[src/rtl/sum_accumulator_pkg.sv]
// Shared definitions for the frame accumulator: FSM encoding and beat width.
package sum_accumulator_pkg;

  typedef enum logic [1:0] {
    ST_IDLE  = 2'd0,
    ST_ACCUM = 2'd1,
    ST_DONE  = 2'd2
  } state_e;

  // Width of one {cout, sum} beat from the 16-bit adder.
  localparam int BEAT_W = 17;

endpackage

[src/rtl/sum_accumulator.sv]
// Accumulates FRAME_LEN {cout, sum} beats into an ACC_W-bit total with a
// sticky overflow flag; ready/valid on the input beat and the frame result.
module sum_accumulator
  import sum_accumulator_pkg::*;
#(
  parameter int ACC_W     = 24,
  parameter int FRAME_LEN = 16,
  parameter int CNT_W     = 9
) (
  input  logic             clk,
  input  logic             rst_n,
  input  logic             start,
  input  logic             abort,
  input  logic             in_valid,
  output logic             in_ready,
  input  logic [15:0]      in_sum,
  input  logic             in_cout,
  output logic             out_valid,
  input  logic             out_ready,
  output logic [ACC_W-1:0] out_acc,
  output logic             out_ovf,
  output logic             busy,
  output logic [CNT_W-1:0] count
);

  // Handshake: a transfer happens on a rising edge where valid && ready are
  // both high; ready is decoded from state only and never depends on valid.

  state_e           state_q, state_d;
  logic [ACC_W-1:0] acc_q, acc_d;
  logic [CNT_W-1:0] count_q, count_d;
  logic             ovf_q, ovf_d;
  logic [ACC_W-1:0] out_acc_q, out_acc_d;
  logic             out_ovf_q, out_ovf_d;

  logic [ACC_W-1:0] beat_val;
  logic [ACC_W:0]   sum_w;
  logic             last_beat;

  assign beat_val  = ACC_W'({in_cout, in_sum});
  assign sum_w     = {1'b0, acc_q} + {1'b0, beat_val};
  assign last_beat = (count_q == CNT_W'(FRAME_LEN - 1));

  always_comb begin
    state_d   = state_q;
    acc_d     = acc_q;
    count_d   = count_q;
    ovf_d     = ovf_q;
    out_acc_d = out_acc_q;
    out_ovf_d = out_ovf_q;

    if (abort) begin
      // Result registers keep the last completed frame across an abort.
      state_d = ST_IDLE;
      acc_d   = '0;
      count_d = '0;
      ovf_d   = 1'b0;
    end else begin
      unique case (state_q)
        ST_IDLE: begin
          if (start) begin
            state_d = ST_ACCUM;
            acc_d   = '0;
            count_d = '0;
            ovf_d   = 1'b0;
          end
        end
        ST_ACCUM: begin
          if (in_valid) begin
            acc_d = sum_w[ACC_W-1:0];
            ovf_d = ovf_q | sum_w[ACC_W];
            if (last_beat) begin
              state_d   = ST_DONE;
              count_d   = '0;
              out_acc_d = sum_w[ACC_W-1:0];
              out_ovf_d = ovf_q | sum_w[ACC_W];
            end else begin
              count_d = count_q + CNT_W'(1);
            end
          end
        end
        ST_DONE: begin
          if (out_ready) begin
            if (start) begin
              // Back-to-back frames skip the IDLE bubble.
              state_d = ST_ACCUM;
              acc_d   = '0;
              count_d = '0;
              ovf_d   = 1'b0;
            end else begin
              state_d = ST_IDLE;
            end
          end
        end
        default: state_d = ST_IDLE;
      endcase
    end
  end

  always_ff @(posedge clk or negedge rst_n) begin
    if (!rst_n) begin
      state_q   <= ST_IDLE;
      acc_q     <= '0;
      count_q   <= '0;
      ovf_q     <= 1'b0;
      out_acc_q <= '0;
      out_ovf_q <= 1'b0;
    end else begin
      state_q   <= state_d;
      acc_q     <= acc_d;
      count_q   <= count_d;
      ovf_q     <= ovf_d;
      out_acc_q <= out_acc_d;
      out_ovf_q <= out_ovf_d;
    end
  end

  assign in_ready  = (state_q == ST_ACCUM);
  assign out_valid = (state_q == ST_DONE);
  assign busy      = (state_q != ST_IDLE);
  assign count     = count_q;
  assign out_acc   = out_acc_q;
  assign out_ovf   = out_ovf_q;

endmodule
[config.mk]
export PLATFORM = asap7
export DESIGN_NAME = sum_accumulator
export DESIGN_NICKNAME = d
export VERILOG_FILES = /design/src/rtl/sum_accumulator_pkg.sv /design/src/rtl/sum_accumulator.sv
export SDC_FILE = /design/constraint.sdc
export NUM_CORES = 1
export LEC_CHECK = 0
export BUFFER_PORTS_ARGS = -buffer_cell BUFx2_ASAP7_75t_R
export CAP_MARGIN = 10
export CORE_MARGIN = 1
export CORE_UTILIZATION = 60
export CORNER = BC
export CTS_BUF_LIST = BUFx16f_ASAP7_75t_R
export DETAILED_ROUTE_END_ITERATION = 7
export GPL_TIMING_DRIVEN = 1
export PLACE_DENSITY = 0.85
export SYNTH_ARGS = -nofsm -noshare
export SYNTH_HDL_FRONTEND = slang
export SYNTH_SLANG_ARGS = --single-unit
[constraint.sdc]
# times in ps, capacitances in fF
create_clock -name clk -period 280 [get_ports clk]
set_input_delay 28 -clock clk [delete_from_list [all_inputs] [get_ports clk]]
set_output_delay 28 -clock clk [all_outputs]
set_load 10 [all_outputs]
-- Word-level counts from Yosys, hierarchy flattened
Index checks and enable logic that the tools add are counted.
- register bits after elaboration: 61
- bits of input ports: 23
- logic and storage cells: 46
- output and inout port bits: 37
- muxes and demuxes: 23
- equality and inequality tests: 7
- add/subtract/negate cells: 2
- bitwise logic cells: 2
- reductions and logical operators: 6
- operators by type and width (kind ; number):
    $mux 24 ; 4
    $pmux 24 s3 ; 1
    $mux 9 ; 5
    $pmux 9 s3 ; 1
    $add 24x17->25 ; 1
    $mux 2 ; 5
    $add 9x1->9 const B ; 1
    $eq 9x4->1 const B ; 1
    $reduce_and 4->1 ; 2
    $ne 3x2->1 const B ; 2
    $ne 3x3->1 const B ; 2
    $pmux 2 s3 ; 1
    $mux 1 ; 5
    $reduce_bool 4->1 ; 1
    $pmux 1 s3 ; 1
    $reduce_and 3->1 ; 1
    $eq 2x1->1 const B ; 1
    $eq 2x2->1 const B ; 1
    $logic_not 2->1 ; 1
    $reduce_bool 2->1 ; 1
    $not 1->1 ; 1
    $or 1x1->1 ; 1

-- Depth between registers and ports, before layout
Gate-level depths: netlist of run 1.
- depth after elaboration: 5
- depth in mapped cells: 11
- depth with buffers taken out: 10

-- Worst setup path before layout of run 1
No wires, ideal clock.
- path kind: flip-flop to flip-flop
- start: register acc_q[0]
- end: register acc_q[22]
- data arrival time: 248.0 ps
- required time: 265.5 ps
- period minus slack after synthesis: 262.5 ps
- stages on the path, launching flop included: 12
- buffers on the path: 1
- library setup time: 14.5 ps
- slack: 17.5 ps
- cell sequence: DFFASRHQNx1 -> INVx1 -> AND2x2 -> FAx1 -> MAJx2 -> OA221x2 -> OA31x2 -> OAI21x1 -> AO21x1 -> BUFx6f -> AND4x1 -> OR3x2
- cells in the longest elaborated chain, start to end: 4
- ends and longest elaborated chain (element ; RTL line ; RTL):
    start: declaration ; sum_accumulator.sv:30 ; logic [ACC_W-1:0] acc_q, acc_d;
    start signal: assignment ; sum_accumulator.sv:103 ; acc_q <= '0;
    start signal: assignment ; sum_accumulator.sv:110 ; acc_q <= acc_d;
    $add 24x17->25 ; sum_accumulator.sv:41 ; assign sum_w = {1'b0, acc_q} + {1'b0, beat_val};
    $mux 24 ; sum_accumulator.sv:69 ; if (in_valid) begin
    $pmux 24 s3 ; sum_accumulator.sv:59 ; unique case (state_q)
    $mux 24 ; sum_accumulator.sv:52 ; if (abort) begin
Every way passes these cells. The select of a mux whose other input is x is not followed.
A chain may end at the register's enable or synchronous reset.

-- Final worst setup path of run 1
- start: register acc_q[0]
- end: register out_acc_q[18], in the netlist out_acc[18]
- cells in the longest elaborated chain, start to end: 1
- ends and longest elaborated chain (element ; RTL line ; RTL):
    $add 24x17->25 ; sum_accumulator.sv:41 ;
    end signal: assignment ; sum_accumulator.sv:113 ; out_acc_q <= out_acc_d;
    end: declaration ; sum_accumulator.sv:33 ; logic [ACC_W-1:0] out_acc_q, out_acc_d;
Every way passes these cells.

==> results by group, run 1 <==
STA
  • Final worst-path cycle share: a little over nine tenths
  • Fin. max-slew vios: 0
  • TNS Setup: 0 ps
  • Worst-Margin Slew: 122 ps
  • Final min period: 268 ps
  • Worst-case clock skew: 3.03 ps
  • Final hold violation count: 0
  • Fmax: 3730 MHz
  • Setup violators final: 0
  • RSZ-0062 raised after global routing: no
  • Slew Limit Headroom: 61.8%

Floorplan
  • Initial core utilization: 60.7%
  • Die height: between 10 and 15 um
  • Chip width: 12.6 um
  • Standard-cell rows: 39
  • IO Pins: 60
  • Core area: 111 sq um
  • DIE AREA: 159 sq um

Final layout
  • Layout cell share with drive strength beyond 1: 33.4%
  • Reg area: about 23 sq um
  • # fillers: between 500 and 600
  • Final Core Density: between 70% and 80%
  • Area of the multi-input gates: between 30 and 40 sq um
  • Area Overhead vs Synth: 17.6%
  • Fin nets: between 600 and 700
  • Antenna diode count: 0

Clock tree
  • H-tree depth: 3
  • TritonCTS clock tree: built
  • Cts bufs inserted: 9
  • # clock sinks: 61
  • Clock transition at the registers of the reported paths: ~7.5 ps
  • Buffer depth of the longest clock path: 2
  • Post-CTS setup buffers: 0
  • Worst-skew pair later-pin latency: 37 ps
  • Clk root buf: BUFx16f

Route
  • DRT Pass-1 Iters: 4
  • Post-Route WL: 1.42 mm
  • 1st-iter DRT viols: approximately 140
  • M3 wire len: approximately 730 um
  • Drc violations: 0
  • Routed M4 length: ~170 um
  • WL M2: 488 um
  • Via count: 5146
  • DR vias/cell: 7.14
  • Post-route ant nets: 0
  • Average routed wire per standard cell: a little under 2 um

Setup path
  • Buf/Inv on CP: 1
  • Critical path data required time: about 300 ps
  • Crit end category: flip-flop
  • Worst EP arrival: 289 ps
  • CP max-delay cell: DFFASRHQNx1
  • Crit-path cells: INVx1 > AND2x2 > FAx1 > MAJx2 > OA221x2 > OA31x2 > OAI21x1 > AO21x2 > XNOR2x1 > OA21x2
  • Setup Crit Path Kind: reg2reg
  • CP Launch Type: flip-flop
  • Worst-path maximum fanout: 7
  • Crit-path max cell delay: 41 ps
  • Crit path max-delay family: compound AO/OA/AOI/OAI gates

GRT
  • Number of global-route vias before repair: between 4000 and 5000
  • GRT Total Usage: 11.1%
  • Grt ovf: 0
  • Largest net degree at the start of global routing: 32
  • First-pass GRT wire length: approximately 2.3 mm

Power
  • Pwr dens: 11300 mW/mm^2
  • P_leak: 47.1 nW
  • Max IR drop VDD: approximately 6.5 mV

Synth
  • Post-Syn Area: 67.7 sq um
  • Cells after synthesis: 517
  • Area leader, netlist: DFFASRHQNx1
  • Primary FF master, synth: DFFASRHQNx1
  • Flop and latch count out of synthesis: approximately 60
  • Synthesis warning total: 1
  • Asr flop ratio synth: 100%
  • Main area contributors after synthesis: DFFASRHQNx1 (34%), AO21x1 (7.1%), XNOR2x2 (7.1%)
  • Synth top area share: roughly 34%
  • Post-synthesis sequential area ratio: 34.2%
  • Netlist cell types: 47
  • Avg Synthesized Cell Area: 0.131 sq um

Run
  • Max cap viols: 0

Outcome
  • Status: complete, no violations

Placed design
  • I/O Buffers: 59
  • DP HPWL: 1.06 mm
  • Routability-driven placement congestion ratio: 0.589

Worst hold path
  • Worst hold path class: in2async
-- timing repair --
item	in CTS	in global routing
resized for setup	0	1
hold buffers	1	0
endpoints found under the setup margin	0	2
endpoints found under the hold margin	1	0
-- synthesized netlist by cell type, types with 2 or more instances --
| library cell | instances |
|---|---|
| NOR2x1 | 12 |
| BUFx3 | 2 |
| OA211x2 | 11 |
| AND2x2 | 31 |
| OR2x2 | 9 |
| XNOR2x1 | 5 |
| AO221x1 | 6 |
| BUFx2 | 18 |
| AO22x1 | 3 |
| OR3x1 | 15 |
| INVx1 | 82 |
| OAI21x1 | 15 |
| AO21x2 | 2 |
| OR4x1 | 8 |
| XOR2x2 | 5 |
| NAND3x1 | 4 |
| XOR2x1 | 2 |
| MAJx2 | 9 |
| OA21x2 | 19 |
| AOI221x1 | 3 |
| OA31x2 | 2 |
| OAI22x1 | 10 |
| NAND2x1 | 34 |
| AOI211x1 | 3 |
| AO21x1 | 55 |
| AND4x1 | 6 |
| AND3x1 | 23 |
| AO32x1 | 7 |
| XNOR2x2 | 30 |
| AOI22x1 | 2 |
| DFFASRHQNx1 | 61 |
| AOI21x1 | 7 |
| BUFx6f | 2 |
-- through the flow --
step / cell area, sq um / setup slack [ps] / instances / hold slack, ps / power, mW
after floorplan: 70.3 / 17.5 / 577 / 11.1 / 0.411
after global placement: 76.3 / 13.8 / 705 / 38.4 / 0.446
after detailed placement: 76.3 / 9.61 / 705 / 38.5 / 0.449
after CTS: 79.6 / 6.28 / 721 / 9.66 / 0.896
after global routing: 79.6 / 7.80 / 721 / 10.5 / 0.919
final: 79.6 / 12.1 / 721 / 6.51 / 0.896
-- worst paths after layout --
path	startpoint	endpoint	cells past startpoint	slack (ps)
max reg2reg	acc_q[0]$_DFFE_PN0P_	out_acc[18]$_DFFE_PN0P_	10	12
max	acc_q[0]$_DFFE_PN0P_	out_acc[18]$_DFFE_PN0P_	10	12
min	rst_n	count[5]$_DFFE_PN0P_	1	7
min reg2reg	acc_q[9]$_DFFE_PN0P_	acc_q[9]$_DFFE_PN0P_	1	45
max in group asynchronous	rst_n	acc_q[8]$_DFFE_PN0P_	2	212
min in group clk	abort	state_q[1]$_DFFE_PN0P_	3	13
-- kinds of logic (layout without fill, tap and decap cells) --
logic type | Yosys count | in the layout | share of synthesized area [%]
simple gates | 150 | 150 | 20.8
compound gates | 148 | 148 | 24.8
buf+inv | 105 | 171 | 8.01
flops | 61 | 61 | 34.2
xor+xnor | 42 | 42 | 10.1
fa+ha+maj | 10 | 10 | 2.05
other cells | 1 | 61 | 0.0646
-- area by class of cell --
class                      instances  share of cell area, %
clock buffer                       9                   3.63
clock inverter                     6                  0.403
inverter                          83                   4.58
multi-input combinational        350                   49.1
sequential                        61                   29.1
tap                               78                   2.86
tie                               61                   3.35
timing repair buffer              73                   7.00
-- where the power goes --
group	internal, mW	total (mW)	switching [mW]
Sequential	0.201	0.215	0.0139
Combinational	0.104	0.234	0.130
Clock	0.296	0.446	0.150
-- cells in the final DEF, fill, tap and decap left out, drive strengths merged, types with 19 or more instances in the layout --
master,n
AO21,57
BUF,82
AND2,32
INV,89
TIEHI,61
XNOR2,35
OA21,19
AND3,24
DFFASRHQN,61
NAND2,35
-- sequential cells by signal, indices dropped and copies added, names as in the netlist --
name	count
ovf_q	1
acc_q	24
count	9
out_ovf	1
state_q	2
out_acc	24
-- layer usage --
layer | vias to the layer above | share of wire [%] | GRT usage [%]
M7 | - | 0 | 0
M6 | 0 | 0 | 0
M5 | 0 | 2.8 | 2.78
M4 | 62 | 12 | 2.89
M3 | 398 | 51 | 22.8
M2 | 2763 | 34 | 25.5
M1 | 1923 | - | -
-- worst reg2reg max path: cells and delay by family (launching register included) --
family | cells | stage delay (ps)
AOI/OAI and AO/OA | 5 | 116
adders and majority gates | 2 | 47
DFF | 1 | 41
xor gates and xnor gates | 1 | 20
and+or+nand+nor | 1 | 17
buffers and inverters | 1 | 12
No activity file was read; power rests on OpenSTA's default activity.
==> inputs of run 2 (changes only) <==
Settings changed: CELL_PAD_IN_SITES_DETAIL_PLACEMENT set to 0, CELL_PAD_IN_SITES_GLOBAL_PLACEMENT set to 1, CORE_UTILIZATION 60 to 47, PLACE_DENSITY 0.85 to 0.84.
==> run 2 against run 1 <==
  * Maximum frequency is 0.72% higher
  * Wire length is 0.77% lower
  * Critical endpoint is now acc_q[20]$_DFFE_PN0P_
  * Power is 1.5% higher
  * Via count is 1.7% lower
  * Sequential power hardly changed
  * Register-to-register slack better by 2 ps
  * First-iteration DRC count is 32% lower
  * Clock-buffer cell count stayed put
==> results by group, run 2 (synthesized netlist as in run 1, its figures left out) <==
Outcome
  • Status: complete, no violations (unchanged)

Power
  • Clock group share of total power: 50.9% (was 49.8%)
  • P_leak: 47.3 nW (was 47.1 nW)
  • Pwr dens: 11400 mW/mm^2 (was 11300 mW/mm^2)
  • P_sw: 0.305 mW (was 0.294 mW)
  • Sw Share: 33.5% (was 32.9%)
  • Combinational share of power: 25.5% (was 26.1%)
  • Max IR drop VDD: 4.21 mV (was 6.50 mV)
  • Seq pwr share: 23.6% (was 24.0%)
  • Internal: 0.604 mW (was 0.601 mW)

Setup path
  • Worst-path maximum fanout: 5 (was 7)
  • Worst EP arrival: 288 ps (was 289 ps)
  • Setup Crit Path Kind: reg2reg (unchanged)
  • CP Launch Type: flip-flop (unchanged)
  • Critical path data required time: 302 ps (was 301 ps)
  • Crit end category: flip-flop (unchanged)
  • R2R Setup Slk: 14 ps (was 12 ps)

Placed design
  • DP HPWL: 1.05 mm (was 1.06 mm)
  • Routability-driven placement congestion ratio: 0.550 (was 0.589)
  • Area after DPL: 76.6 sq um (was 76.3 sq um)
  • DP Cell Count: 715 (was 705)
  • I/O Buffers: 59 (unchanged)

Floorplan
  • Core area: 142 sq um (was 111 sq um)
  • IO Pins: 60 (unchanged)
  • Die height: 14 um (was 12.6 um)
  • Initial core utilization: 47.7% (was 60.7%)
  • Chip width: 14 um (was 12.6 um)
  • DIE AREA: 196 sq um (was 159 sq um)
  • Standard-cell rows: 44 (was 39)

GRT
  • First-pass GRT wire length: 2.27 mm (was 2.32 mm)
  • GRT Total Usage: 9.10% (was 11.1%)
  • Largest net degree at the start of global routing: 62 (was 32)
  • Number of global-route vias before repair: 4704 (was 4760)
  • Grt ovf: 0 (unchanged)

Clock tree
  • # clock sinks: 61 (unchanged)
  • Clk root buf: BUFx16f (unchanged)
  • Worst-skew pair later-pin latency: 38 ps (was 37 ps)
  • Cts bufs inserted: 9 (unchanged)
  • TritonCTS clock tree: built (unchanged)
  • Clock transition at the registers of the reported paths: 9 ps (was 8 ps)
  • Buffer depth of the longest clock path: 2 (unchanged)
  • H-tree depth: 3 (unchanged)

Final layout
  • Post-route insts no fill: 732 (was 721)
  • Fin nets: 663 (unchanged)
  • Final instance area: 80.0 sq um (was 79.6 sq um)
  • Area Overhead vs Synth: 18.2% (was 17.6%)
  • Commonest cells after routing, fill and taps aside: INVx1 (84), DFFASRHQNx1 (61), TIEHIx1 (61) (unchanged)
  • Antenna diode count: 0 (unchanged)
  • Layout cell share with drive strength beyond 1: 33.5% (was 33.4%)
  • Commonest non-fill, non-tap cell in the layout: INVx1 (unchanged)

STA
  • Setup violators final: 0 (unchanged)
  • Final worst-path cycle share: 95.0% (was 95.7%)
  • TNS Setup: 0 ps (unchanged)
  • Final hold violation count: 0 (unchanged)
  • Slew Limit Headroom: 29.4% (was 61.8%)
  • Fin. max-slew vios: 0 (unchanged)
  • Worst-Margin Slew: 226 ps (was 122 ps)
  • RSZ-0062 raised after global routing: no (unchanged)
  • Fmax: 3760 MHz (was 3730 MHz)
  • Worst-case clock skew: 3.12 ps (was 3.03 ps)
  • Final min period: 266 ps (was 268 ps)

Worst hold path
  • Worst hold path class: in2reg (was in2async)

Route
  • DR vias/cell: 6.91 (was 7.14)
  • Post-Route WL: 1.41 mm (was 1.42 mm)
  • Average routed wire per standard cell: 1.93 um (was 1.97 um)
  • Drc violations: 0 (unchanged)
  • DRT Pass-1 Iters: 4 (unchanged)
  • WL M2: 532 um (was 488 um)
  • M3 wire len: 714 um (was 726 um)
  • 1st-iter DRT viols: 92 (was 135)
  • Via count: 5060 (was 5146)
  • Routed M4 length: 122 um (was 167 um)
  • Post-route ant nets: 0 (unchanged)

Run
  • Max cap viols: 0 (unchanged)
run 2: changes by cell type in the layout (fill, tap and decap cells not counted):
| cell | previous run | this run |
|---|---|---|
| INVx2 | 5 | 3 |
| INVx3 | 0 | 3 |
run 2: what timing repair did:
| action | 4_1_cts | 5_1_grt |
|---|---|---|
| hold endpoints to repair | 1 | 0 |
| setup buffers | 0 | 0 |
| gates resized for setup | 0 | 1 |
| hold buffers | 1 | 0 |
| endpoints found under the setup margin | 0 | 2 |
run 2: cell type report:
cell class                      count  area (sq um)
Tie cell                           61          2.67
Sequential cell                    61          23.1
Inverter                           83          3.65
Clock inverter                      7         0.423
Timing Repair Buffer               73          5.57
Clock buffer                        9          2.89
Multi-Input combinational cell    350          39.1
Tap cell                           88          2.57
Fill cell                         768          61.8
run 2: critical path, cell delays in order (launching register included):
cell and delay [ps]:
DFFASRHQNx1 42, INVx1 11, AND2x2 17, FAx1 18, MAJx2 27, OA221x2 25
OA31x2 23, OA211x2 30, OA31x2 24, OR3x1 24, OAI21x1 6
run 2: final timing paths:
kind,start,to,cells after the start
worst max-delay path,acc_q[0]$_DFFE_PN0P_,acc_q[20]$_DFFE_PN0P_,10
worst min-delay path,abort,state_q[1]$_DFFE_PN0P_,3
worst max register to register,acc_q[0]$_DFFE_PN0P_,acc_q[20]$_DFFE_PN0P_,10
worst min register to register,acc_q[9]$_DFFE_PN0P_,acc_q[9]$_DFFE_PN0P_,1
max in group asynchronous,rst_n,acc_q[6]$_DFFE_PN0P_,1
min in group asynchronous,rst_n,count[6]$_DFFE_PN0P_,1
run 2: power by group through the flow:
stage	sequential [mW]	clock, mW	combinational (mW)
after CTS	0.215	0.464	0.232
final	0.214	0.462	0.232
after floorplan	0.215	0	0.196
after global routing	0.215	0.477	0.242
after global placement	0.217	0	0.230
after detailed placement	0.218	0	0.232
run 2: routing by layer:
| metal | track usage (%) | part of all wire [%] | up-vias |
|---|---|---|---|
| M1 | - | - | 1924 |
| M4 | 2.72 | 8.6 | 48 |
| M5 | 2.42 | 3.0 | 0 |
| M7 | 0 | 0 | - |
| M6 | 0 | 0 | 0 |
| M3 | 18.6 | 51 | 276 |
| M2 | 20.6 | 38 | 2812 |
run 2: through the flow:
stage          worst slack, ps  utilization (%)  total power, mW  hold WS (ps)
2_1_floorplan             17.5                -            0.411          11.1
3_3_place_gp              14.5             54.0            0.448          38.6
3_5_place_dp              10.8             54.0            0.449          39.1
4_1_cts                   9.76             56.4            0.911          11.1
5_1_grt                   4.63             56.4            0.934          11.2
6_report                  14.0             56.4            0.909          11.0
==> inputs of run 3 (changes only) <==
Settings changed: MAX_ROUTING_LAYER set to M5.
==> run 3 against run 2 <==
  * Design area down 0.29%
  * Final cell count down 0.41%
  * Worst hold slack better by 1.4 ps
  * Highest routed layer unchanged
  * Maximum frequency about the same
==> results by group, run 3 (synthesized netlist as in run 1, its figures left out) <==
Placed design
  • I/O Buffers: 59 (unchanged)
  • Area after DPL: 76.5 sq um (was 76.6 sq um)
  • DP HPWL: 1.06 mm (was 1.05 mm)
  • Place WS: 9.57 ps (was 10.8 ps)
  • Routability-driven placement congestion ratio: 0.623 (was 0.550)

Power
  • Seq pwr share: 24.0% (was 23.6%)
  • Sw Share: 32.9% (was 33.5%)
  • Max IR drop VDD: 4.94 mV (was 4.21 mV)
  • P_leak: 47.1 nW (was 47.3 nW)
  • Clock group share of total power: 50.0% (was 50.9%)
  • Internal: 0.600 mW (was 0.604 mW)
  • Pwr dens: 11200 mW/mm^2 (was 11400 mW/mm^2)
  • P_sw: 0.295 mW (was 0.305 mW)
  • Combinational share of power: 26.0% (was 25.5%)

Final layout
  • # fillers: 766 (was 768)
  • Commonest cells after routing, fill and taps aside: INVx1 (84), DFFASRHQNx1 (61), TIEHIx1 (61) (unchanged)
  • Fin nets: 662 (was 663)
  • Area Overhead vs Synth: 17.8% (was 18.2%)
  • Commonest non-fill, non-tap cell in the layout: INVx1 (unchanged)
  • Reg area: 23.1 sq um (unchanged)
  • Layout cell share with drive strength beyond 1: 33.2% (was 33.5%)
  • Final instance area: 79.8 sq um (was 80.0 sq um)
  • Antenna diode count: 0 (unchanged)
  • Area of the multi-input gates: 39.1 sq um (unchanged)

Route
  • DR vias/cell: 6.92 (was 6.91)
  • DRT Pass-1 Iters: 3 (was 4)
  • Via count: 5043 (was 5060)
  • Drc violations: 0 (unchanged)
  • Post-Route WL: 1.42 mm (was 1.41 mm)
  • 1st-iter DRT viols: 121 (was 92)
  • Post-route ant nets: 0 (unchanged)
  • Average routed wire per standard cell: 1.95 um (was 1.93 um)

STA
  • Final min period: 266 ps (about the same)
  • Final hold violation count: 0 (unchanged)
  • Post-route setup slack: 14.0 ps (about the same)
  • Slew Limit Headroom: 34.7% (was 29.4%)
  • Min Hold Slack: 12.4 ps (was 11.0 ps)
  • Fin. max-slew vios: 0 (unchanged)
  • Setup violators final: 0 (unchanged)
  • TNS Setup: 0 ps (unchanged)
  • Fmax: 3760 MHz (about the same)
  • Final worst-path cycle share: 95.0% (about the same)
  • Worst-case clock skew: 3.31 ps (was 3.12 ps)
  • Worst-Margin Slew: 209 ps (was 226 ps)
  • RSZ-0062 raised after global routing: no (unchanged)

GRT
  • Number of global-route vias before repair: 4853 (was 4704)
  • GRT Total Usage: 12.0% (was 9.10%)
  • First-pass GRT wire length: 2.31 mm (was 2.27 mm)
  • Grt ovf: 0 (unchanged)
  • GR Layer Usage M3: 19.3% (was 18.6%)
  • M2 Use GR: 20.6% (about the same)
  • Largest net degree at the start of global routing: 62 (unchanged)
  • M4 Usage GRT: 2.07% (was 2.72%)
  • Gr busiest metal: M2 (unchanged)

Outcome
  • Status: complete, no violations (unchanged)

Clock tree
  • Cts bufs inserted: 9 (unchanged)
  • H-tree depth: 3 (unchanged)
  • TritonCTS clock tree: built (unchanged)
  • Clock transition at the registers of the reported paths: 8 ps (was 9 ps)
  • # clock sinks: 61 (unchanged)
  • Clk root buf: BUFx16f (unchanged)
  • Worst-skew pair later-pin latency: 37 ps (was 38 ps)
  • Buffer depth of the longest clock path: 2 (unchanged)

Floorplan
  • Die height: 14 um (unchanged)
  • IO Pins: 60 (unchanged)
  • Chip width: 14 um (unchanged)
  • Standard-cell rows: 44 (unchanged)
  • Core area: 142 sq um (unchanged)
  • DIE AREA: 196 sq um (unchanged)
  • Initial core utilization: 47.7% (unchanged)

Setup path
  • CP Launch Type: flip-flop (unchanged)
  • Setup Crit Path Kind: reg2reg (unchanged)
  • Worst-path maximum fanout: 5 (unchanged)
  • Critical path data required time: 300 ps (was 302 ps)
  • Worst EP arrival: 286 ps (was 288 ps)
  • Crit end category: flip-flop (unchanged)

Run
  • Max cap viols: 0 (unchanged)

Worst hold path
  • Worst hold path class: in2reg (unchanged)
==> run 3: cell type report <==
| type | instances | area share [%] |
|---|---|---|
| Multi-Input combinational cell | 350 | 49.0 |
| Sequential cell | 61 | 29.0 |
| Timing Repair Buffer | 72 | 6.87 |
| Inverter | 83 | 4.57 |
| Clock buffer | 9 | 3.62 |
| Tie cell | 61 | 3.35 |
| Tap cell | 88 | 3.22 |
| Clock inverter | 5 | 0.347 |
==> run 3: worst paths after layout <==
| path | start | endpoint | slack [ps] | cells past startpoint |
|---|---|---|---|---|
| max reg2reg | acc_q[0]$_DFFE_PN0P_ | acc_q[20]$_DFFE_PN0P_ | 14 | 10 |
| min | abort | state_q[1]$_DFFE_PN0P_ | 12 | 3 |
| min reg2reg | acc_q[9]$_DFFE_PN0P_ | acc_q[9]$_DFFE_PN0P_ | 44 | 1 |
| min in group asynchronous | rst_n | count[8]$_DFFE_PN0P_ | 34 | 1 |
| max in group asynchronous | rst_n | acc_q[8]$_DFFE_PN0P_ | 206 | 1 |
| max | acc_q[0]$_DFFE_PN0P_ | acc_q[20]$_DFFE_PN0P_ | 14 | 10 |
==> run 3: power groups by stage <==
stage / sequential, mW / clock [mW] / combinational, mW
after floorplan: 0.215 / 0 / 0.196
after global placement: 0.217 / 0 / 0.230
after detailed placement: 0.218 / 0 / 0.232
after CTS: 0.215 / 0.451 / 0.233
after global routing: 0.215 / 0.463 / 0.242
final: 0.215 / 0.448 / 0.232
==> run 3: layer usage <==
metal / vias up / routed length (um)
M7: - / 0
M6: 0 / 0
M5: 0 / 45
M4: 49 / 88
M3: 248 / 716
M2: 2823 / 570
M1: 1923 / -
==> run 3: metrics by stage <==
step | power (mW) | utilization [%] | instances
4_1_cts | 0.899 | 56.2 | 729
3_5_place_dp | 0.449 | 54.0 | 714
2_1_floorplan | 0.411 | - | 577
6_report | 0.895 | 56.3 | 729
3_3_place_gp | 0.448 | 54.0 | 714
5_1_grt | 0.920 | 56.3 | 729
==> run 3: repair_timing <==
action / in CTS / in global routing
hold endpoints to repair: 1 / 0
endpoints found under the setup margin: 0 / 2
setup buffers: 0 / 0
gates resized for setup: 0 / 1
hold buffers: 1 / 0
==> run 3: worst max-delay path, stage by stage (launching register included) <==
cell,delay [ps]
DFFASRHQNx1,42
INVx1,11
AND2x2,17
FAx1,18
MAJx2,27
OA221x2,25
OA31x2,23
OA211x2,30
OA31x2,24
OR3x1,24
OAI21x1,6
